The PDK used here is ASAP7 with modified .lib files: the timing, capacitance and power values were changed, while the .lef, .gds and wire RC files are unchanged. All results below are for the modified .lib, and differ from what the original PDK gives.

<file path="src/rtl/uartUtil.sv">
// Shared UART definitions used by the transmitter and the receiver.
//   states_t              : frame-level FSM states (IDLE, START, SEND, STOP)
//   DEFAULT_CLKS_PER_BIT  : default bit period in clock cycles
//   timer_width()         : width of a counter that spans 0..clks-1 (at least 1 bit)
package uartUtil;

    typedef enum logic [1:0] {
        IDLE  = 2'd0,
        START = 2'd1,
        SEND  = 2'd2,
        STOP  = 2'd3
    } states_t;

    localparam int DEFAULT_CLKS_PER_BIT = 1;

    function automatic int timer_width(input int clks);
        return (clks > 1) ? $clog2(clks) : 1;
    endfunction

endpackage

</file>
<file path="src/rtl/transmitter.sv">
// UART transmitter: 1 start bit (0), 8 data bits LSB first, 1 stop bit (1),
// each bit held for CLKS_PER_BIT clock cycles. Valid/ready byte handshake.
// Ports:
//   clk               in   sole clock, rising edge
//   rst               in   synchronous active-high reset
//   byteToSend [7:0]  in   byte sampled on an accepted handshake
//   sendValid         in   requester offers a byte
//   sendReady         out  transmitter accepts a byte this cycle
//   transmitterOutput out  serial line, idle high
//   done              out  high while the stop bit is driven
module transmitter
    import uartUtil::*;
#(
    parameter int CLKS_PER_BIT = DEFAULT_CLKS_PER_BIT
) (
    input  logic       clk,
    input  logic       rst,
    input  logic [7:0] byteToSend,
    input  logic       sendValid,
    output logic       sendReady,
    output logic       transmitterOutput,
    output logic       done
);

    localparam int            TW   = timer_width(CLKS_PER_BIT);
    localparam logic [TW-1:0] LAST = TW'(CLKS_PER_BIT - 1);

    states_t       state;
    states_t       state_n;
    logic [TW-1:0] timer;
    logic [TW-1:0] timer_n;
    logic [2:0]    bit_cnt;
    logic [2:0]    bit_cnt_n;
    logic [7:0]    shift_reg;
    logic [7:0]    shift_n;
    logic          line_n;
    logic          done_n;
    logic          ready_n;
    logic          accept;
    logic          wrap;

    // sendReady is a register, so the handshake depends on no combinational input path
    assign accept = sendValid && sendReady;
    assign wrap   = (timer == LAST);

    // Next-state, datapath and next-output computation
    always_comb begin
        state_n   = state;
        timer_n   = timer;
        bit_cnt_n = bit_cnt;
        shift_n   = shift_reg;
        case (state)
            IDLE: begin
                timer_n   = '0;
                bit_cnt_n = 3'd0;
                if (accept) begin
                    state_n = START;
                    shift_n = byteToSend;
                end else begin
                    state_n = IDLE;
                end
            end
            START: begin
                if (wrap) begin
                    timer_n   = '0;
                    bit_cnt_n = 3'd0;
                    state_n   = SEND;
                end else begin
                    timer_n = timer + TW'(1);
                end
            end
            SEND: begin
                if (wrap) begin
                    timer_n = '0;
                    shift_n = {1'b0, shift_reg[7:1]};
                    if (bit_cnt == 3'd7) begin
                        bit_cnt_n = 3'd0;
                        state_n   = STOP;
                    end else begin
                        bit_cnt_n = bit_cnt + 3'd1;
                    end
                end else begin
                    timer_n = timer + TW'(1);
                end
            end
            STOP: begin
                if (wrap) begin
                    timer_n = '0;
                    // a handshake on the last stop cycle chains straight into the next frame
                    if (accept) begin
                        state_n = START;
                        shift_n = byteToSend;
                    end else begin
                        state_n = IDLE;
                    end
                end else begin
                    timer_n = timer + TW'(1);
                end
            end
            default: begin
                state_n   = IDLE;
                timer_n   = '0;
                bit_cnt_n = 3'd0;
                shift_n   = 8'h00;
            end
        endcase

        // Outputs are registered: derive them from the values the state will take next
        case (state_n)
            START:   line_n = 1'b0;
            SEND:    line_n = shift_n[0];
            default: line_n = 1'b1;
        endcase
        done_n  = (state_n == STOP);
        ready_n = (state_n == IDLE) || ((state_n == STOP) && (timer_n == LAST));
    end

    // State, datapath and output registers with synchronous reset
    always_ff @(posedge clk) begin
        if (rst) begin
            state             <= IDLE;
            timer             <= '0;
            bit_cnt           <= 3'd0;
            shift_reg         <= 8'h00;
            transmitterOutput <= 1'b1;
            sendReady         <= 1'b1;
            done              <= 1'b0;
        end else begin
            state             <= state_n;
            timer             <= timer_n;
            bit_cnt           <= bit_cnt_n;
            shift_reg         <= shift_n;
            transmitterOutput <= line_n;
            sendReady         <= ready_n;
            done              <= done_n;
        end
    end

endmodule

</file>
<file path="config.mk">
export PLATFORM = asap7
export DESIGN_NAME = transmitter
export DESIGN_NICKNAME = d
export VERILOG_FILES = /design/src/rtl/uartUtil.sv /design/src/rtl/transmitter.sv
export SDC_FILE = /design/constraint.sdc
export NUM_CORES = 1
export LEC_CHECK = 0
export BC_NLDM_LIB_FILES = /design/modified/asap7sc7p5t_AO_RVT_FF_nldm_211120.lib /design/modified/asap7sc7p5t_INVBUF_RVT_FF_nldm_220122.lib /design/modified/asap7sc7p5t_OA_RVT_FF_nldm_211120.lib /design/modified/asap7sc7p5t_SIMPLE_RVT_FF_nldm_211120.lib /design/modified/asap7sc7p5t_SEQ_RVT_FF_nldm_220123.lib
export BUFFER_PORTS_ARGS = -buffer_cell BUFx2_ASAP7_75t_R
export CORE_MARGIN = 1
export CORE_UTILIZATION = 55
export CORNER = BC
export DETAILED_ROUTE_END_ITERATION = 10
export PLACE_DENSITY = 0.76
export SLEW_MARGIN = 10
export SYNTH_ARGS = -nofsm -noshare
export SYNTH_HDL_FRONTEND = slang
export SYNTH_SLANG_ARGS = --single-unit
</file>
<file path="constraint.sdc">
# times in ps, capacitances in fF
create_clock -name clk -period 160 [get_ports clk]
set_input_delay 16 -clock clk [delete_from_list [all_inputs] [get_ports clk]]
set_output_delay 16 -clock clk [all_outputs]
set_load 2 [all_outputs]
</file>
<file path="asap7_excerpts/config.mk">
# Excerpt of asap7/config.mk
# A value set with ?= is a default, which the design's own settings replace.
export DONT_USE_CELLS          = *x1p*_ASAP7* *xp*_ASAP7*
export DONT_USE_CELLS          += SDF* ICG*
export MIN_ROUTING_LAYER       ?= M2
export MIN_CLK_ROUTING_LAYER   ?= M4
export MAX_ROUTING_LAYER       ?= M7
</file>
<file path="asap7_excerpts/tech.lef">
# Excerpt of asap7/lef/asap7_tech_1x_201209.lef
LAYER M1
  TYPE ROUTING ;
  DIRECTION VERTICAL ;
  PITCH 0.036 ;
  WIDTH 0.018 ;
END M1
LAYER M2
  TYPE ROUTING ;
  DIRECTION HORIZONTAL ;
  WIDTH 0.018 ;
  PITCH 0.045 0.036 ;
END M2
LAYER M3
  TYPE ROUTING ;
  DIRECTION VERTICAL ;
  PITCH 0.036 ;
  WIDTH 0.018 ;
END M3
LAYER M4
  TYPE ROUTING ;
  DIRECTION HORIZONTAL ;
  PITCH 0.048 ;
  WIDTH 0.024 ;
END M4
LAYER M5
  TYPE ROUTING ;
  DIRECTION VERTICAL ;
  PITCH 0.048 ;
  WIDTH 0.024 ;
END M5
LAYER M6
  TYPE ROUTING ;
  DIRECTION HORIZONTAL ;
  PITCH 0.064 ;
  WIDTH 0.032 ;
END M6
LAYER M7
  TYPE ROUTING ;
  DIRECTION VERTICAL ;
  PITCH 0.064 ;
  WIDTH 0.032 ;
  TYPE ROUTING ;
  DIRECTION VERTICAL ;
END M7
# Excerpt of asap7/lef/asap7sc7p5t_28_R_1x_220121a.lef
SITE asap7sc7p5t
  CLASS CORE ;
  SIZE 0.054 BY 0.270 ;
END asap7sc7p5t
</file>
<file path="asap7_excerpts/setRC.tcl">
# Excerpt of asap7/setRC.tcl
# Resistance in kohm and capacitance in fF, per um of wire. Final timing uses extracted values instead.
set_layer_rc -layer M2 -resistance 4.62311E-02 -capacitance 1.84542E-01
set_layer_rc -layer M3 -resistance 3.63251E-02 -capacitance 1.53955E-01
set_layer_rc -layer M4 -resistance 2.03083E-02 -capacitance 1.89434E-01
set_layer_rc -layer M5 -resistance 1.93005E-02 -capacitance 1.71593E-01
set_layer_rc -layer M6 -resistance 1.18619E-02 -capacitance 1.76146E-01
set_layer_rc -layer M7 -resistance 1.25311E-02 -capacitance 1.47030E-01
set_wire_rc -signal -resistance 3.23151E-02 -capacitance 1.73323E-01
set_wire_rc -clock -resistance 5.13971E-02 -capacitance 1.44549E-01
</file>
<file path="asap7_excerpts/modified/cells.lib">
/* modified .lib: these are not the original PDK's values */
/* Excerpt of the modified library that the flow read. Cells: for some kinds of gate, the type with
   the most total area after synthesis of the first run. Some cells of the worst setup path after
   layout of the first run are included. Delay tables are given for some arcs of that path, cut to
   the rows and columns near its slews and loads. Where several tables fit an arc's edges, the
   slowest sets its delay; tables that set no delay on this path are left out. The other tables are
   samples, cut to their first index points. Units and nominal conditions, the same in each file,
   are given once. Other cells, attributes and tables are omitted. */
/* /design/modified/asap7sc7p5t_AO_RVT_FF_nldm_211120.lib (modified) */
library (asap7sc7p5t_AO_RVT_FF_nldm_211120) {
  delay_model : table_lookup;
  capacitive_load_unit (1,ff);
  leakage_power_unit : "1pW";
  time_unit : "1ps";
  voltage_unit : "1V";
  nom_voltage : 0.77;
  lu_table_template (delay_template_7x7_x1) {
    variable_1 : input_net_transition;
    variable_2 : total_output_net_capacitance;
  }
  cell (AO21x1_ASAP7_75t_R) {
    area : 0.08748;
    leakage_power () {
      value : 165.671;
    }
    pin (Y) {
      direction : output;
      function : "(A1 * A2) + (B)";
      max_capacitance : 46.08;
    }
    pin (A1) {
      direction : input;
      capacitance : 0.706809;
      rise_capacitance : 0.706809;
      fall_capacitance : 0.697221;
    }
    pin (A2) {
      direction : input;
      capacitance : 0.722957;
      rise_capacitance : 0.722957;
      fall_capacitance : 0.722761;
    }
    pin (B) {
      direction : input;
      capacitance : 0.723288;
      rise_capacitance : 0.714573;
      fall_capacitance : 0.723288;
    }
  }
  cell (AO21x2_ASAP7_75t_R) {
    area : 0.10206;
    pin (Y) {
      direction : output;
      function : "(A1 * A2) + (B)";
      max_capacitance : 92.16;
      timing () {
        related_pin : "A1";
        timing_sense : positive_unate;
        timing_type : combinational;
        cell_fall (delay_template_7x7_x1) {
          index_1 ("10, 20, 40, 80");
          index_2 ("1.44, 2.88");
          values ( \
            "17.5469, 19.8594", \
            "20.5086, 22.7813", \
            "25.3318, 27.6976", \
            "32.0807, 34.5329" \
          );
        }
      }
    }
    pin (A1) {
      direction : input;
      capacitance : 0.706384;
      rise_capacitance : 0.706384;
      fall_capacitance : 0.698714;
    }
    pin (A2) {
      direction : input;
      capacitance : 0.724536;
      rise_capacitance : 0.724449;
      fall_capacitance : 0.724536;
    }
    pin (B) {
      direction : input;
      capacitance : 0.724825;
      rise_capacitance : 0.716622;
      fall_capacitance : 0.724825;
    }
  }
  cell (AOI221x1_ASAP7_75t_R) {
    area : 0.20412;
    pin (Y) {
      direction : output;
      function : "(!A1 * !B1 * !C) + (!A1 * !B2 * !C) + (!A2 * !B1 * !C) + (!A2 * !B2 * !C)";
      max_capacitance : 46.08;
      timing () {
        related_pin : "B1";
        timing_sense : negative_unate;
        timing_type : combinational;
        when : "(A1 * !A2 * B2 * !C)";
        cell_fall (delay_template_7x7_x1) {
          index_1 ("5, 10, 20");
          index_2 ("1.44, 2.88");
          values ( \
            "12.3505, 17.7968", \
            "13.6896, 19.2097", \
            "16.4226, 21.9075" \
          );
        }
      }
    }
    pin (A1) {
      direction : input;
      capacitance : 1.11226;
      rise_capacitance : 1.09281;
      fall_capacitance : 1.11226;
    }
    pin (A2) {
      direction : input;
      capacitance : 1.05987;
      rise_capacitance : 1.04849;
      fall_capacitance : 1.05987;
    }
    pin (B1) {
      direction : input;
      capacitance : 1.11499;
      rise_capacitance : 1.09721;
      fall_capacitance : 1.11499;
    }
    pin (B2) {
      direction : input;
      capacitance : 1.06841;
      rise_capacitance : 1.05786;
      fall_capacitance : 1.06841;
    }
    pin (C) {
      direction : input;
      capacitance : 1.08681;
      rise_capacitance : 1.08681;
      fall_capacitance : 1.08547;
    }
  }
}
/* /design/modified/asap7sc7p5t_INVBUF_RVT_FF_nldm_220122.lib (modified) */
library (asap7sc7p5t_INVBUF_RVT_FF_nldm_211120) {
  lu_table_template (delay_template_7x7_x1) {
    variable_1 : input_net_transition;
    variable_2 : total_output_net_capacitance;
  }
  power_lut_template (power_template_7x7_x1) {
    variable_1 : input_transition_time;
    variable_2 : total_output_net_capacitance;
  }
  cell (BUFx3_ASAP7_75t_R) {
    area : 0.08748;
    pin (Y) {
      direction : output;
      function : "A";
      max_capacitance : 92.16;
      timing () {
        related_pin : "A";
        timing_sense : positive_unate;
        timing_type : combinational;
        cell_fall (delay_template_7x7_x1) {
          index_1 ("20, 40");
          index_2 ("2.88, 5.76, 11.52, 23.04");
          values ( \
            "11.828, 13.5654, 16.6454, 22.4582", \
            "14.8438, 16.6583, 19.7988, 25.6393" \
          );
        }
      }
    }
    pin (A) {
      direction : input;
      capacitance : 0.832216;
      rise_capacitance : 0.832039;
      fall_capacitance : 0.832216;
    }
  }
  cell (BUFx6f_ASAP7_75t_R) {
    area : 0.1458;
    leakage_power () {
      value : 469.674;
    }
    pin (Y) {
      direction : output;
      function : "A";
      max_capacitance : 184.32;
    }
    pin (A) {
      direction : input;
      capacitance : 1.59979;
      rise_capacitance : 1.59979;
      fall_capacitance : 1.59554;
    }
  }
  cell (INVx1_ASAP7_75t_R) {
    area : 0.04374;
    leakage_power () {
      value : 49.5766;
    }
    pin (Y) {
      direction : output;
      function : "!A";
      max_capacitance : 46.08;
      internal_power () {
        related_pin : "A";
        rise_power (power_template_7x7_x1) {
          index_1 ("5, 10");
          index_2 ("0.72, 1.44");
          values ( \
            "0.148308, 0.152744", \
            "0.142795, 0.145465" \
          );
        }
      }
    }
    pin (A) {
      direction : input;
      capacitance : 0.752088;
      rise_capacitance : 0.752046;
      fall_capacitance : 0.752088;
    }
  }
  cell (INVx2_ASAP7_75t_R) {
    area : 0.05832;
    pin (Y) {
      direction : output;
      function : "!A";
      max_capacitance : 92.16;
      timing () {
        related_pin : "A";
        timing_sense : negative_unate;
        timing_type : combinational;
        cell_rise (delay_template_7x7_x1) {
          index_1 ("10, 20");
          index_2 ("2.88, 5.76, 11.52");
          values ( \
            "6.994, 10.1109, 16.3704", \
            "9.23558, 12.9879, 19.2445" \
          );
        }
      }
    }
    pin (A) {
      direction : input;
      capacitance : 1.4525;
      rise_capacitance : 1.45144;
      fall_capacitance : 1.4525;
    }
  }
}
/* /design/modified/asap7sc7p5t_OA_RVT_FF_nldm_211120.lib (modified) */
library (asap7sc7p5t_OA_RVT_FF_nldm_211120) {
  lu_table_template (delay_template_7x7_x1) {
    variable_1 : input_net_transition;
    variable_2 : total_output_net_capacitance;
  }
  power_lut_template (power_template_7x7_x1) {
    variable_1 : input_transition_time;
    variable_2 : total_output_net_capacitance;
  }
  cell (OA21x2_ASAP7_75t_R) {
    area : 0.10206;
    leakage_power () {
      value : 198.9;
    }
    pin (Y) {
      direction : output;
      function : "(A1 * B) + (A2 * B)";
      max_capacitance : 92.16;
      timing () {
        related_pin : "A1";
        timing_sense : positive_unate;
        timing_type : combinational;
        cell_rise (delay_template_7x7_x1) {
          index_1 ("5, 10");
          index_2 ("1.44, 2.88");
          values ( \
            "9.62586, 11.1833", \
            "10.5253, 12.0831" \
          );
        }
      }
      internal_power () {
        related_pin : "B";
        when : "(!A1 * A2)";
        rise_power (power_template_7x7_x1) {
          index_1 ("5, 10");
          index_2 ("1.44, 2.88, 5.76");
          values ( \
            "0.187935, 0.196632, 0.206324", \
            "0.182828, 0.190948, 0.201155" \
          );
        }
      }
    }
    pin (A1) {
      direction : input;
      capacitance : 0.661642;
      rise_capacitance : 0.652828;
      fall_capacitance : 0.661642;
    }
    pin (A2) {
      direction : input;
      capacitance : 0.693884;
      rise_capacitance : 0.693884;
      fall_capacitance : 0.69381;
    }
    pin (B) {
      direction : input;
      capacitance : 0.680863;
      rise_capacitance : 0.680863;
      fall_capacitance : 0.6733;
    }
  }
}
/* /design/modified/asap7sc7p5t_SIMPLE_RVT_FF_nldm_211120.lib (modified) */
library (asap7sc7p5t_SIMPLE_RVT_FF_nldm_250407) {
  lu_table_template (delay_template_7x7) {
    variable_1 : input_net_transition;
    variable_2 : total_output_net_capacitance;
  }
  cell (AND2x2_ASAP7_75t_R) {
    area : 0.08748;
    pin (Y) {
      direction : output;
      function : "(A * B)";
      max_capacitance : 92.16;
      timing () {
        related_pin : "B";
        timing_sense : positive_unate;
        timing_type : combinational;
        cell_rise (delay_template_7x7) {
          index_1 ("10, 20, 40");
          index_2 ("2.88, 5.76");
          values ( \
            "18.5079, 22.8394", \
            "21.1732, 25.5252", \
            "24.7497, 29.1523" \
          );
        }
      }
    }
    pin (A) {
      direction : input;
      capacitance : 0.63339;
      rise_capacitance : 0.63339;
      fall_capacitance : 0.620744;
    }
    pin (B) {
      direction : input;
      capacitance : 0.646252;
      rise_capacitance : 0.645276;
      fall_capacitance : 0.646252;
    }
  }
  cell (AND4x1_ASAP7_75t_R) {
    area : 0.10206;
    cell_leakage_power : 121.09;
    leakage_power () {
      value : 121.09;
    }
    pin (Y) {
      direction : output;
      function : "(A * B * C * D)";
      max_capacitance : 46.08;
    }
    pin (A) {
      direction : input;
      capacitance : 0.736501;
      rise_capacitance : 0.735155;
      fall_capacitance : 0.736501;
    }
    pin (B) {
      direction : input;
      capacitance : 0.687522;
      rise_capacitance : 0.687522;
      fall_capacitance : 0.675714;
    }
    pin (C) {
      direction : input;
      capacitance : 0.685564;
      rise_capacitance : 0.685564;
      fall_capacitance : 0.672708;
    }
    pin (D) {
      direction : input;
      capacitance : 0.705663;
      rise_capacitance : 0.705663;
      fall_capacitance : 0.69199;
    }
  }
  cell (NAND2x1_ASAP7_75t_R) {
    area : 0.08748;
    cell_leakage_power : 110.264;
    leakage_power () {
      value : 110.264;
    }
    pin (Y) {
      direction : output;
      function : "(!A) + (!B)";
      max_capacitance : 46.08;
      timing () {
        related_pin : "A";
        timing_sense : negative_unate;
        timing_type : combinational;
        cell_rise (delay_template_7x7) {
          index_1 ("5, 10, 20");
          index_2 ("0.72, 1.44, 2.88");
          values ( \
            "6.51415, 8.19605, 11.4654", \
            "7.89094, 9.58289, 12.8745", \
            "10.3272, 12.3404, 15.7618" \
          );
        }
      }
    }
    pin (A) {
      direction : input;
      capacitance : 0.960292;
      rise_capacitance : 0.960292;
      fall_capacitance : 0.930326;
    }
    pin (B) {
      direction : input;
      capacitance : 0.961689;
      rise_capacitance : 0.960257;
      fall_capacitance : 0.961689;
    }
  }
  cell (NOR2x1_ASAP7_75t_R) {
    area : 0.08748;
    cell_leakage_power : 105.049;
    leakage_power () {
      value : 105.049;
    }
    pin (Y) {
      direction : output;
      function : "(!A * !B)";
      max_capacitance : 46.08;
      timing () {
        related_pin : "A";
        timing_sense : negative_unate;
        timing_type : combinational;
        cell_rise (delay_template_7x7) {
          index_1 ("5, 10, 20");
          index_2 ("0.72, 1.44, 2.88");
          values ( \
            "5.83477, 7.45926, 10.6366", \
            "6.88282, 8.55916, 11.7524", \
            "8.23304, 10.2317, 13.7799" \
          );
        }
      }
    }
    pin (A) {
      direction : input;
      capacitance : 1.04586;
      rise_capacitance : 1.01064;
      fall_capacitance : 1.04586;
    }
    pin (B) {
      direction : input;
      capacitance : 1.06002;
      rise_capacitance : 1.06002;
      fall_capacitance : 1.05814;
    }
  }
  cell (OR3x1_ASAP7_75t_R) {
    area : 0.08748;
    cell_leakage_power : 83.7277;
    leakage_power () {
      value : 83.7277;
    }
    pin (Y) {
      direction : output;
      function : "(A) + (B) + (C)";
      max_capacitance : 46.08;
      timing () {
        related_pin : "A";
        timing_sense : positive_unate;
        timing_type : combinational;
        cell_rise (delay_template_7x7) {
          index_1 ("5, 10");
          index_2 ("0.72, 1.44");
          values ( \
            "8.28799, 10.0149", \
            "9.45553, 11.1846" \
          );
        }
      }
    }
    pin (A) {
      direction : input;
      capacitance : 0.575252;
      rise_capacitance : 0.575252;
      fall_capacitance : 0.574171;
    }
    pin (B) {
      direction : input;
      capacitance : 0.539605;
      rise_capacitance : 0.529285;
      fall_capacitance : 0.539605;
    }
    pin (C) {
      direction : input;
      capacitance : 0.568716;
      rise_capacitance : 0.557183;
      fall_capacitance : 0.568716;
    }
  }
  cell (XOR2x2_ASAP7_75t_R) {
    area : 0.16038;
    cell_leakage_power : 335.944;
    leakage_power () {
      value : 335.944;
    }
    pin (Y) {
      direction : output;
      function : "(A * !B) + (!A * B)";
      max_capacitance : 92.16;
      timing () {
        related_pin : "A";
        timing_sense : non_unate;
        timing_type : combinational;
        cell_rise (delay_template_7x7) {
          index_1 ("5, 10");
          index_2 ("1.44, 2.88, 5.76");
          values ( \
            "18.0726, 20.0952, 23.5384", \
            "19.2206, 21.2465, 24.6889" \
          );
        }
      }
    }
    pin (A) {
      direction : input;
      capacitance : 1.18503;
      rise_capacitance : 1.09328;
      fall_capacitance : 1.18503;
    }
    pin (B) {
      direction : input;
      capacitance : 1.28727;
      rise_capacitance : 1.28727;
      fall_capacitance : 1.27949;
    }
  }
}
/* /design/modified/asap7sc7p5t_SEQ_RVT_FF_nldm_220123.lib (modified) */
library (asap7sc7p5t_SEQ_RVT_FF_nldm_220123) {
  lu_table_template (delay_template_7x7) {
    variable_1 : input_net_transition;
    variable_2 : total_output_net_capacitance;
  }
  power_lut_template (passive_power_template_7x1) {
    variable_1 : input_transition_time;
  }
  cell (DFFHQNx1_ASAP7_75t_R) {
    area : 0.2916;
    leakage_power () {
      value : 179.331;
    }
    pin (QN) {
      direction : output;
      function : "IQN";
      max_capacitance : 46.08;
      timing () {
        related_pin : "CLK";
        timing_sense : non_unate;
        timing_type : rising_edge;
        cell_fall (delay_template_7x7) {
          index_1 ("10, 20, 40");
          index_2 ("2.88, 5.76, 11.52");
          values ( \
            "34.0451, 41.0437, 52.7064", \
            "36.1859, 43.1868, 54.8734", \
            "39.2826, 46.2833, 57.9617" \
          );
        }
      }
    }
    pin (CLK) {
      direction : input;
      capacitance : 0.459369;
      rise_capacitance : 0.455355;
      fall_capacitance : 0.459369;
      internal_power () {
        when : "(!D * !QN)";
        fall_power (passive_power_template_7x1) {
          index_1 ("5, 10, 20");
          values ( \
            "0.627747, 0.62268, 0.61817" \
          );
        }
      }
    }
    pin (D) {
      direction : input;
      capacitance : 0.546788;
      rise_capacitance : 0.546788;
      fall_capacitance : 0.544945;
    }
    ff (IQN,IQNN) {
      clocked_on : "CLK";
      next_state : "!D";
    }
  }
}
</file>
Results with the modified .lib:
Use of the excerpt's cells after synthesis of the first run:

Cells by type
* DFFHQNx1: count 16, area of all instances 4.666 um2
* OA21x2: count 9, area of all instances 0.919 um2
* INVx1: count 13, area of all instances 0.569 um2
* AO21x1: count 6, area of all instances 0.525 um2
* AND4x1: count 4, area of all instances 0.408 um2
* AND2x2: count 4, area of all instances 0.350 um2
* NOR2x1: count 4, area of all instances 0.350 um2
* OR3x1: count 4, area of all instances 0.350 um2
* XOR2x2: count 2, area of all instances 0.321 um2
* BUFx6f: count 2, area of all instances 0.292 um2
* NAND2x1: count 3, area of all instances 0.262 um2
* AO21x2: count 2, area of all instances 0.204 um2
* AOI221x1: count 1, area of all instances 0.204 um2
* BUFx3: count 1, area of all instances 0.087 um2
* INVx2: count 1, area of all instances 0.058 um2
* other types (17): count 25, area of all instances 2.974 um2
* total: count 97, area of all instances 12.539 um2

Worst setup path after layout of the first run, arc by arc:

Extracted parasitics: loads include the wires, and delays are computed at the effective capacitance, not at the whole load.

* path type: reg2reg
* launch clock arrival: 19.7 ps

Arc by arc
* DFFHQNx1: arc CLK -> QN, edge in and out rise -> fall, wire delay to the input 0.0 ps, input slew 12.1 ps, output load 3.08 fF, cell delay 34.9 ps
* BUFx3: arc A -> Y, edge in and out fall -> fall, wire delay to the input 0.2 ps, input slew 20.6 ps, output load 9.31 fF, cell delay 14.7 ps
* INVx2: arc A -> Y, edge in and out fall -> rise, wire delay to the input 1.8 ps, input slew 14.2 ps, output load 8.38 fF, cell delay 13.9 ps
* AND2x2: arc B -> Y, edge in and out rise -> rise, wire delay to the input 0.5 ps, input slew 23.4 ps, output load 2.92 fF, cell delay 21.7 ps
* AOI221x1: arc B1 -> Y, edge in and out rise -> fall, wire delay to the input 0.2 ps, input slew 13.2 ps, output load 1.67 fF, cell delay 15.4 ps
* AO21x2: arc A1 -> Y, edge in and out fall -> fall, wire delay to the input 0.1 ps, input slew 25.4 ps, output load 0.64 fF, cell delay 20.5 ps

* data arrival time: 143.7 ps
* required time: 176.7 ps
* slack: 33.0 ps

Results with the modified .lib:
==> parameters.txt, run 1 <==
Parameter                              Value

Logic synthesis
  XOR/XNOR Fraction of Synth Area    3.95%
  Avg Cell Area, Syn    0.129 um2
  Primary flip-flop cell chosen by synthesis mapping    DFFHQNx1_ASAP7_75t_R
  Adder and majority gate portion of the synthesized area    0%
  Cell type with the largest total area after synthesis    DFFHQNx1_ASAP7_75t_R
  Number of synthesized register bits    16
  Netlist area before placement    12.5 um2
  Compound-Gate Fraction of Synth Area    roughly 29%
  Sequential area share after synthesis    37.2%
  Fraction of synthesized cell area taken by the top area cell type    37.2%
  Number of warnings printed during yosys synthesis    1
  Top post-synthesis cells by area    DFFHQNx1_ASAP7_75t_R, OA21x2_ASAP7_75t_R, INVx1_ASAP7_75t_R, AO21x1_ASAP7_75t_R, AND4x1_ASAP7_75t_R
  Gate count after technology mapping    97
  Post-Synthesis Net Count    108
  Async set-or-reset flop fraction in the synthesized netlist    0%
  Area share of and/or/nand/nor cells after synthesis    between 20% and 30%
  Top cell types by occurrence after synthesis    DFFHQNx1_ASAP7_75t_R, INVx1_ASAP7_75t_R, OA21x2_ASAP7_75t_R, AO21x1_ASAP7_75t_R
  Leading cell type by number of instances after synthesis    DFFHQNx1_ASAP7_75t_R
  Largest family of logic cells by synthesized area    compound AO/OA/AOI/OAI gates
  Number of distinct standard cells referenced by the synthesized netlist    32

Setup path
  Crit path max-delay cell type    DFFHQNx1_ASAP7_75t_R
  Data required time of the worst path    between 150 and 200 ps
  Cells traversed along the worst timing path    BUFx3 -> INVx2 -> AND2x2 -> AOI221x1 -> AO21x2
  Worst setup EP type    flop
  Worst reg-to-reg setup slack    33 ps
  Depth of the most critical reg-to-reg path    5
  Biggest fanout along the worst timing path    10
  Critical path launch point type    flop
  Type of the setup path with the least slack    reg2reg
  Highest cell delay on the worst timing path    about 35 ps
  Data arrival time of the worst path    between 100 and 150 ps

Job
  Max-capacitance violation count    0

Power
  Sw Share    about a third
  Peak supply drop    10.2 mV
  Power spent charging and discharging nets    about 0.14 mW
  Portion of total power attributed to combinational logic    39.4%
  Pwr/cell area    29000 nW/um2
  Leak    13.6 nW
  Clock network power share    around 17%
  Sequential Power Share    approximately 44%
  Int Pwr    about 0.27 mW

GRT
  Number of global-route vias before repair    a little under 900
  Maximum number of pins on one net before global-route repair    12
  Overall Global Routing Usage    ~6.7%
  Wire length of the first global-routing pass    370 um
  Congestion Overflow GR    0

Die
  Chip height    approximately 6.8 um
  Row count    17
  Initial core utilization    about three fifths
  I/O pin total    14
  Die area    45.9 um2
  CORE AREA    21.6 um2
  Chip width    roughly 6.8 um

Place
  Worst slack after detailed placement    ~32 ps
  Post-DP HPWL    around 170 um
  Total of buffers placed on input and output ports    13
  Placed inst area    approximately 14 um2
  Weighted congestion at the end of routability-driven global placement    about 0.47

Layout
  Final net count    roughly 120
  Syn-to-layout area delta    15.1%
  Post-route design area    about 14 um2
  ANT cells    0
  Fraction of final layout cells sized beyond drive strength 1    between 40 and 50%
  Max FFs per register    8
  Fill cells    approximately 120

Clock network
  Clk root buf    BUFx2_ASAP7_75t_R
  Clock latency of the later-clocked register in the worst-skew pair    20 ps
  Cts repair resizes    0
  Clock input transition at the sequential cells of the worst setup and hold paths    12 ps
  Clk buf depth    2
  Number of buffers inserted during clock tree synthesis    3
  Number of sinks handled by clock tree synthesis    16
  CTS Hold Buffers Added    0
  Post-CTS setup repair buffer count    0
  Maximum level of the CTS H-tree    1
  TritonCTS clock tree    done

STA
  Setup slack of the critical path after layout    33.0 ps
  Max_slew headroom    88.9%
  Number of slew-limit violations in the final report    0
  Setup violation total in the final timing report    0
  Actual transition at the worst max-transition pin    around 36 ps
  Minimum clock period    roughly 130 ps
  Ratio of final minimum period to clock period    between 70 and 80%
  Setup repair after global routing missed its margin    no
  Setup TNS    0 ps
  Final hold violation count    0
  Layout Skew    1.16 ps
  Maximum clock frequency    7880 MHz

Routing
  Vias per cell    about 6.2
  1st-pass router iterations    2
  Count of nets left with antenna violations after detail routing    0
  M2 Wirelength    around 86 um
  Routed wire length per instance    between 1.5 and 2 um
  Via Count    899
  Drt first-iter violations    16
  Wire length on M3    108 um
  Total detailed-routing wirelength    roughly 220 um
  Routed M4 length    approximately 19 um
  Post-route DRC violation count    0

Min path
  Min-Delay Path Depth    2
  Class of the worst hold path    in2reg

Status
  Run status    finished, final reports clean
## cell families after synthesis
group,count (synthesis)
AO/OA/AOI/OAI,31
flip-flops,16
buffers and inverters,20
XOR/XNOR,3
AND/OR/NAND/NOR,27
## power groups by stage
stage / clock, mW / combinational, mW / sequential [mW]
detailed placement: 0 / 0.165 / 0.188
global route: 0.0746 / 0.171 / 0.186
floorplan: 0 / 0.146 / 0.184
finish: 0.0700 / 0.165 / 0.184
CTS: 0.0701 / 0.165 / 0.184
global placement: 0 / 0.163 / 0.188
## path summary, 6_finish.rpt
check,startpoint,to
worst max-delay path,state[0]$_SDFF_PP0_,transmitterOutput$_SDFF_PP1_
worst min register to register,bit_cnt[1]$_SDFFE_PP0P_,bit_cnt[1]$_SDFFE_PP0P_
worst max register to register,state[0]$_SDFF_PP0_,transmitterOutput$_SDFF_PP1_
worst min-delay path,byteToSend[7],shift_reg[7]$_SDFFE_PP0P_
## final cells by class
type | count | area (um2) | area share (%)
repair buffers | 16 | 1.21 | 8.38
multi-input cells | 61 | 6.65 | 46.1
well taps | 34 | 0.991 | 6.87
clock buffers | 3 | 0.219 | 1.52
flip-flops and latches | 16 | 4.67 | 32.3
inverters | 15 | 0.700 | 4.85
## critical path: cells and delay by family (launching register included)
kind	cells	cell delay (ps)
AO/OA/AOI/OAI	2	36
flip-flops	1	35
buffers and inverters	2	29
AND/OR/NAND/NOR	1	22
## metal layers
layer / vias up / track usage (%) / part of all wire, %
M7: - / 0 / 0
M6: 0 / 0 / 0
M5: 0 / 2.56 / 2.7
M4: 9 / 2.41 / 8.6
M3: 37 / 13.6 / 49
M2: 490 / 13.9 / 39
M1: 363 / - / -
## placed cells by master, fill, tap and decap left out, types with 3 or more instances in the layout
cell type	Yosys	final
AOI21x1_ASAP7_75t_R	3	3
AND4x1_ASAP7_75t_R	4	4
BUFx3_ASAP7_75t_R	1	3
AND2x2_ASAP7_75t_R	4	4
AND3x1_ASAP7_75t_R	3	3
OA21x2_ASAP7_75t_R	9	9
NAND2x1_ASAP7_75t_R	3	3
NOR2x1_ASAP7_75t_R	4	4
INVx1_ASAP7_75t_R	13	13
DFFHQNx1_ASAP7_75t_R	16	16
AO21x1_ASAP7_75t_R	6	6
OR3x1_ASAP7_75t_R	4	4
BUFx2_ASAP7_75t_R	2	16
## metrics by stage
step,power (mW),std cells,hold slack [ps],util [%]
2_1_floorplan,0.329,97,21.0,-
3_3_place_gp,0.351,142,29.0,65.9
3_5_place_dp,0.352,142,29.0,65.9
4_1_cts,0.419,145,6.90,66.9
5_1_grt,0.431,145,6.39,66.9
6_report,0.419,145,6.86,66.9
No activity file was read; power rests on OpenSTA's default activity.
==> run 2: changes to the inputs <==
==> constraint.sdc (replaced) <==
# times in ps, capacitances in fF
create_clock -name clk -period 122 [get_ports clk]
set_input_delay 12.2 -clock clk [delete_from_list [all_inputs] [get_ports clk]]
set_output_delay 12.2 -clock clk [all_outputs]
set_load 2 [all_outputs]
Results with the modified .lib:
==> parameters.txt, run 2 (synthesized netlist as in run 1, its figures left out) <==
Parameter                              Value

Status
  Run status    finished, final reports clean

Power
  Int Pwr    approximately 0.41 mW
  Portion of total power attributed to combinational logic    just over 40%
  Clock network power share    roughly a fifth
  Peak supply drop    between 10 and 15 mV
  Leak    15.6 nW
  Sw Share    approximately a third
  Pwr/cell area    39600 nW/um2
  Power spent charging and discharging nets    approximately 0.20 mW
  Total design power    between 0.6 and 0.7 mW
  Sequential Power Share    between 30% and 40%

Setup path
  Biggest fanout along the worst timing path    4
  Worst setup EP type    flop
  Reg-to-reg startpoint    state[1]$_SDFF_PP0_
  Type of the setup path with the least slack    reg2reg
  Critical path launch point type    flop
  Critical path origin    state[1]$_SDFF_PP0_
  Worst reg-to-reg setup slack    4 ps
  Data arrival time of the worst path    136 ps
  Depth of the most critical reg-to-reg path    5
  Crit Reg-Reg Endpoint    transmitterOutput$_SDFF_PP1_
  Critical path endpoint    transmitterOutput$_SDFF_PP1_
  Data required time of the worst path    about 140 ps

Routing
  Post-route DRC violation count    0
  Total detailed-routing wirelength    about 230 um
  Count of nets left with antenna violations after detail routing    0
  Vias per cell    roughly 6.1
  1st-pass router iterations    2
  Drt first-iter violations    27
  Via Count    roughly 950
  Routed wire length per instance    approximately 1.5 um

Die
  Chip height    roughly 6.8 um
  I/O pin total    14
  CORE AREA    about 22 um2
  Initial core utilization    just under 60%
  Row count    17
  Chip width    6.77 um
  Die area    ~46 um2

STA
  Layout Skew    about 1.2 ps
  Actual transition at the worst max-transition pin    between 20 and 30 ps
  Minimum clock period    118 ps
  Final hold violation count    0
  Setup repair after global routing missed its margin    no
  Setup violation total in the final timing report    0
  Max_slew headroom    92.1%
  Ratio of final minimum period to clock period    96.7%
  Hold slack    around 2.0 ps
  Number of slew-limit violations in the final report    0
  Maximum clock frequency    roughly 8500 MHz

GRT
  Overall Global Routing Usage    around 7%
  Busiest metal layer after global routing    M3
  Number of global-route vias before repair    906
  Maximum number of pins on one net before global-route repair    12
  Congestion Overflow GR    0
  Global-route track usage on M4    about 3.0%
  M2 Usage GRT    about 14%
  Wire length of the first global-routing pass    387 um
  M3 track demand over resource    between 10% and 20%

Place
  Placed inst area    ~15 um2
  Post-DP HPWL    about 180 um
  Weighted congestion at the end of routability-driven global placement    0.476
  Total of buffers placed on input and output ports    13

Layout
  Fraction of final layout cells sized beyond drive strength 1    46.7%
  Max FFs per register    8
  Post-route design area    approximately 15 um2
  Leading cell types in the layout, fill and taps excluded    BUFx2_ASAP7_75t_R, DFFHQNx1_ASAP7_75t_R, INVx1_ASAP7_75t_R, BUFx3_ASAP7_75t_R, OA21x2_ASAP7_75t_R
  Most common library cell in the layout ignoring fill and taps    BUFx2_ASAP7_75t_R
  Final net count    around 130
  ANT cells    0
  Syn-to-layout area delta    23.3%

Clock network
  CTS Hold Buffers Added    0
  Clock input transition at the sequential cells of the worst setup and hold paths    13 ps
  Number of buffers inserted during clock tree synthesis    3
  Maximum level of the CTS H-tree    1
  TritonCTS clock tree    done
  Clk buf depth    2
  Number of sinks handled by clock tree synthesis    16
  Clock latency of the later-clocked register in the worst-skew pair    between 20 and 25 ps
  Clk root buf    BUFx2_ASAP7_75t_R

Min path
  Min-Delay Path Depth    2
  Class of the worst hold path    in2reg

Job
  Max-capacitance violation count    0
## run 2: changes by cell type in the layout (fill, tap and decap cells not counted), sizes merged
cell and delta:
BUF +11
## run 2: through the flow
step                instances  TNS [ps]  utilization (%)  worst slack, ps
floorplan                  97     -1.40                -            -1.40
global placement          152         0             70.0             2.05
detailed placement        152         0             70.0             1.26
CTS                       156         0             71.6             2.47
global route              156         0             71.7             1.95
finish                    156         0             71.7             4.05
## run 2: what timing repair did
action                                 CTS  global route
gates resized for setup                  0             1
setup endpoints to repair                0             1
endpoints found under the hold margin    0             0
setup buffers                            0             0
## run 2: layout make-up
type                            count  area [um2]
Timing Repair Buffer               26        2.08
Sequential cell                    16        4.68
Multi-Input combinational cell     61        6.65
Tap cell                           34       0.991
Inverter                           15       0.714
Fill cell                         117        6.11
Clock buffer                        4       0.335
## run 2: worst min path at each step
| stage | start | end | slack [ps] |
|---|---|---|---|
| after detailed placement | byteToSend[7] | shift_reg[7]$_SDFFE_PP0P_ | 25 |
| after global placement | byteToSend[7] | shift_reg[7]$_SDFFE_PP0P_ | 25 |
| after global routing | byteToSend[7] | shift_reg[7]$_SDFFE_PP0P_ | 1 |
| after floorplan | byteToSend[7] | shift_reg[7]$_SDFFE_PP0P_ | 17 |
| after CTS | byteToSend[7] | shift_reg[7]$_SDFFE_PP0P_ | 2 |
| final | byteToSend[7] | shift_reg[7]$_SDFFE_PP0P_ | 2 |
## run 2: layer usage
metal	wire length, um	vias up
M7	0	-
M6	0	0
M5	5	0
M4	29	9
M3	110	56
M2	84	499
M1	-	385
## run 2: power by group through the flow
stage	registers (mW)	clock network [mW]	logic, mW
finish	0.239	0.121	0.252
global route	0.240	0.127	0.261
CTS	0.238	0.120	0.252
detailed placement	0.243	0	0.251
global placement	0.243	0	0.248
floorplan	0.241	0	0.192
## run 2: critical path, stage by stage, from the launching register on
cell and delay [ps]:
DFFHQNx2_ASAP7_75t_R 39, XNOR2x1_ASAP7_75t_R 16, AND4x2_ASAP7_75t_R 27, BUFx3_ASAP7_75t_R 10, AOI21x1_ASAP7_75t_R 7, AO21x2_ASAP7_75t_R 17
==> run 3: changes to the inputs <==
--- a/config.mk
+++ b/config.mk
@@ -5,13 +5,14 @@
 export SDC_FILE = /design/constraint.sdc
 export NUM_CORES = 1
 export LEC_CHECK = 0
+export ABC_AREA = 1
 export BC_NLDM_LIB_FILES = /design/modified/asap7sc7p5t_AO_RVT_FF_nldm_211120.lib /design/modified/asap7sc7p5t_INVBUF_RVT_FF_nldm_220122.lib /design/modified/asap7sc7p5t_OA_RVT_FF_nldm_211120.lib /design/modified/asap7sc7p5t_SIMPLE_RVT_FF_nldm_211120.lib /design/modified/asap7sc7p5t_SEQ_RVT_FF_nldm_220123.lib
 export BUFFER_PORTS_ARGS = -buffer_cell BUFx2_ASAP7_75t_R
-export CORE_MARGIN = 1
-export CORE_UTILIZATION = 55
+export CORE_MARGIN = 2.5
+export CORE_UTILIZATION = 57
 export CORNER = BC
 export DETAILED_ROUTE_END_ITERATION = 10
-export PLACE_DENSITY = 0.76
+export PLACE_DENSITY = 0.78
 export SLEW_MARGIN = 10
 export SYNTH_ARGS = -nofsm -noshare
 export SYNTH_HDL_FRONTEND = slang
==> constraint.sdc (replaced) <==
# times in ps, capacitances in fF
create_clock -name clk -period 110 [get_ports clk]
set_input_delay 11 -clock clk [delete_from_list [all_inputs] [get_ports clk]]
set_output_delay 11 -clock clk [all_outputs]
set_load 2 [all_outputs]
Results with the modified .lib:
==> parameters.txt, run 3 <==
Parameter                              Value

STA
  Minimum clock period    106 ps
  Ratio of final minimum period to clock period    96.3%
  Max_slew headroom    between 80 and 90%
  Number of slew-limit violations in the final report    0
  Layout Skew    1.96 ps
  Setup repair after global routing missed its margin    no
  Hold slack    between 1.5 and 2 ps
  Actual transition at the worst max-transition pin    roughly 55 ps
  Maximum clock frequency    9440 MHz
  Final hold violation count    0
  Setup violation total in the final timing report    0

GRT
  Busiest metal layer after global routing    M3
  Number of global-route vias before repair    roughly 940
  Overall Global Routing Usage    3.18%
  Global-route track usage on M4    between 2 and 2.5%
  Maximum number of pins on one net before global-route repair    10
  M2 Usage GRT    slightly above 6%
  Congestion Overflow GR    0
  Wire length of the first global-routing pass    approximately 410 um
  M3 track demand over resource    ~6.4%

Logic synthesis
  Post-Synthesis Net Count    ~130
  Number of warnings printed during yosys synthesis    1
  Async set-or-reset flop fraction in the synthesized netlist    0%
  Top post-synthesis cells by area    DFFHQNx1_ASAP7_75t_R, OAI21x1_ASAP7_75t_R, NAND2x1_ASAP7_75t_R, NOR2x1_ASAP7_75t_R, INVx1_ASAP7_75t_R
  Cell type with the largest total area after synthesis    DFFHQNx1_ASAP7_75t_R
  Number of synthesized register bits    16
  Number of distinct standard cells referenced by the synthesized netlist    23
  Sequential area share after synthesis    33.2%
  Leading cell type by number of instances after synthesis    OAI21x1_ASAP7_75t_R
  Primary flip-flop cell chosen by synthesis mapping    DFFHQNx1_ASAP7_75t_R
  Avg Cell Area, Syn    around 0.12 um2
  Netlist area before placement    about 14 um2
  Gate count after technology mapping    114
  Top cell types by occurrence after synthesis    OAI21x1_ASAP7_75t_R, INVx1_ASAP7_75t_R, DFFHQNx1_ASAP7_75t_R, NAND2x1_ASAP7_75t_R, NOR2x1_ASAP7_75t_R
  Fraction of synthesized cell area taken by the top area cell type    roughly 33%

Setup path
  Critical path endpoint    shift_reg[2]$_SDFFE_PP0P_
  Data required time of the worst path    between 100 and 150 ps
  Type of the setup path with the least slack    reg2reg
  Critical path launch point type    flop
  Depth of the most critical reg-to-reg path    6
  Biggest fanout along the worst timing path    8
  Worst setup EP type    flop
  Crit Reg-Reg Endpoint    shift_reg[2]$_SDFFE_PP0P_
  Reg-to-reg startpoint    state[1]$_SDFF_PP0_
  Critical path origin    state[1]$_SDFF_PP0_
  Data arrival time of the worst path    around 120 ps
  Worst reg-to-reg setup slack    4 ps

Die
  Initial core utilization    62.3%
  Chip width    approximately 10 um
  I/O pin total    14
  Row count    17
  CORE AREA    between 20 and 25 um2
  Die area    between 90 and 100 um2
  Chip height    9.97 um

Layout
  Final core occ    between 70% and 80%
  Fill cells    around 110
  Final net count    155
  ANT cells    0
  Post-route design area    between 15 and 20 um2
  Syn-to-layout area delta    23.0%
  Most common library cell in the layout ignoring fill and taps    OAI21x1_ASAP7_75t_R
  Leading cell types in the layout, fill and taps excluded    OAI21x1_ASAP7_75t_R, BUFx2_ASAP7_75t_R, INVx1_ASAP7_75t_R
  Max FFs per register    8
  Fraction of final layout cells sized beyond drive strength 1    about two fifths

Clock network
  Clock latency of the later-clocked register in the worst-skew pair    21 ps
  Number of sinks handled by clock tree synthesis    16
  Number of buffers inserted during clock tree synthesis    3
  Cts repair resizes    0
  Clk root buf    BUFx2_ASAP7_75t_R
  TritonCTS clock tree    done
  Clock input transition at the sequential cells of the worst setup and hold paths    between 10 and 15 ps
  Clk buf depth    2
  Maximum level of the CTS H-tree    1

Power
  Total design power    approximately 0.7 mW
  Peak supply drop    around 17 mV
  Pwr/cell area    40100 nW/um2
  Leak    approximately 17 nW

Place
  Weighted congestion at the end of routability-driven global placement    0.494
  Post-DP HPWL    around 210 um
  Total of buffers placed on input and output ports    13
  Placed inst area    16.5 um2

Routing
  Via Count    952
  Drt first-iter violations    4
  Total detailed-routing wirelength    roughly 250 um
  Vias per cell    ~5.4
  Post-route DRC violation count    0
  Count of nets left with antenna violations after detail routing    0
  1st-pass router iterations    2
  Routed wire length per instance    1.42 um

Status
  Run status    finished, final reports clean

Job
  Max-capacitance violation count    0

Min path
  Class of the worst hold path    in2reg
run 3: cell count changes after synthesis, moves of 4 or more:
cell                 delta
INVx1_ASAP7_75t_R       +5
OAI21x1_ASAP7_75t_R    +20
AND4x1_ASAP7_75t_R      -4
INVx2_ASAP7_75t_R       +6
OR3x1_ASAP7_75t_R       -4
AO21x1_ASAP7_75t_R      -6
OA21x2_ASAP7_75t_R      -7
NAND2x1_ASAP7_75t_R     +9
NOR2x1_ASAP7_75t_R      +6
run 3: worst min-delay path by stage:
stage	from	slack [ps]	to	cells after the start
5_1_grt	rst	2	shift_reg[6]$_SDFFE_PP0P_	3
2_1_floorplan	byteToSend[7]	11	shift_reg[7]$_SDFFE_PP0P_	2
4_1_cts	rst	2	shift_reg[6]$_SDFFE_PP0P_	3
6_report	rst	2	shift_reg[6]$_SDFFE_PP0P_	3
3_3_place_gp	byteToSend[7]	19	shift_reg[7]$_SDFFE_PP0P_	3
3_5_place_dp	byteToSend[7]	20	shift_reg[7]$_SDFFE_PP0P_	3
run 3: logic make-up (layout without fill, tap and decap cells):
family          Yosys count  count (layout)  share of synthesized area (%)
buf+inv                  30              59                           12.2
flops                    16              16                           33.2
simple gates             35              35                           26.2
compound gates           31              31                           25.9
xor+xnor                  2               2                           2.39
run 3: repair_timing:
item                       CTS  global route
hold buffers                 2             0
setup endpoints to repair    0             2
setup buffers                0             4
hold endpoints to repair     2             0
run 3: layout make-up:
| class | count | area, um2 | area share (%) |
|---|---|---|---|
| timing repair buffer | 28 | 2.29 | 13.2 |
| tap | 34 | 0.991 | 5.73 |
| clock buffer | 4 | 0.292 | 1.69 |
| multi-input combinational | 68 | 7.67 | 44.4 |
| inverter | 27 | 1.37 | 7.93 |
| sequential | 16 | 4.68 | 27.1 |
run 3: per-stage QoR:
stage	std cells	TNS, ps	setup WS, ps
after floorplan	114	-2.85	-0.861
after global placement	167	-0.801	-0.801
after detailed placement	167	-5.66	-2.66
after CTS	173	0	1.13
after global routing	177	0	1.09
final	177	0	4.07
run 3: power breakdown:
group          leakage [nW]  internal, mW  switching [mW]
registers              3.09         0.238          0.0360
clock network         0.313        0.0499          0.0687
logic                  13.6         0.122           0.179
run 3: worst max-delay path: stages, from the launching register on:
cell and delay (ps):
DFFHQNx2_ASAP7_75t_R 41, INVx4_ASAP7_75t_R 6, NAND2x2_ASAP7_75t_R 17, OAI21x1_ASAP7_75t_R 14
NOR2x1_ASAP7_75t_R 10, OAI21x1_ASAP7_75t_R 5, INVx2_ASAP7_75t_R 4
run 3: routing by layer:
metal,up-vias,routed length (um)
M1,407,-
M6,0,0
M7,-,0
M4,12,25
M5,2,11
M2,498,86
M3,33,128
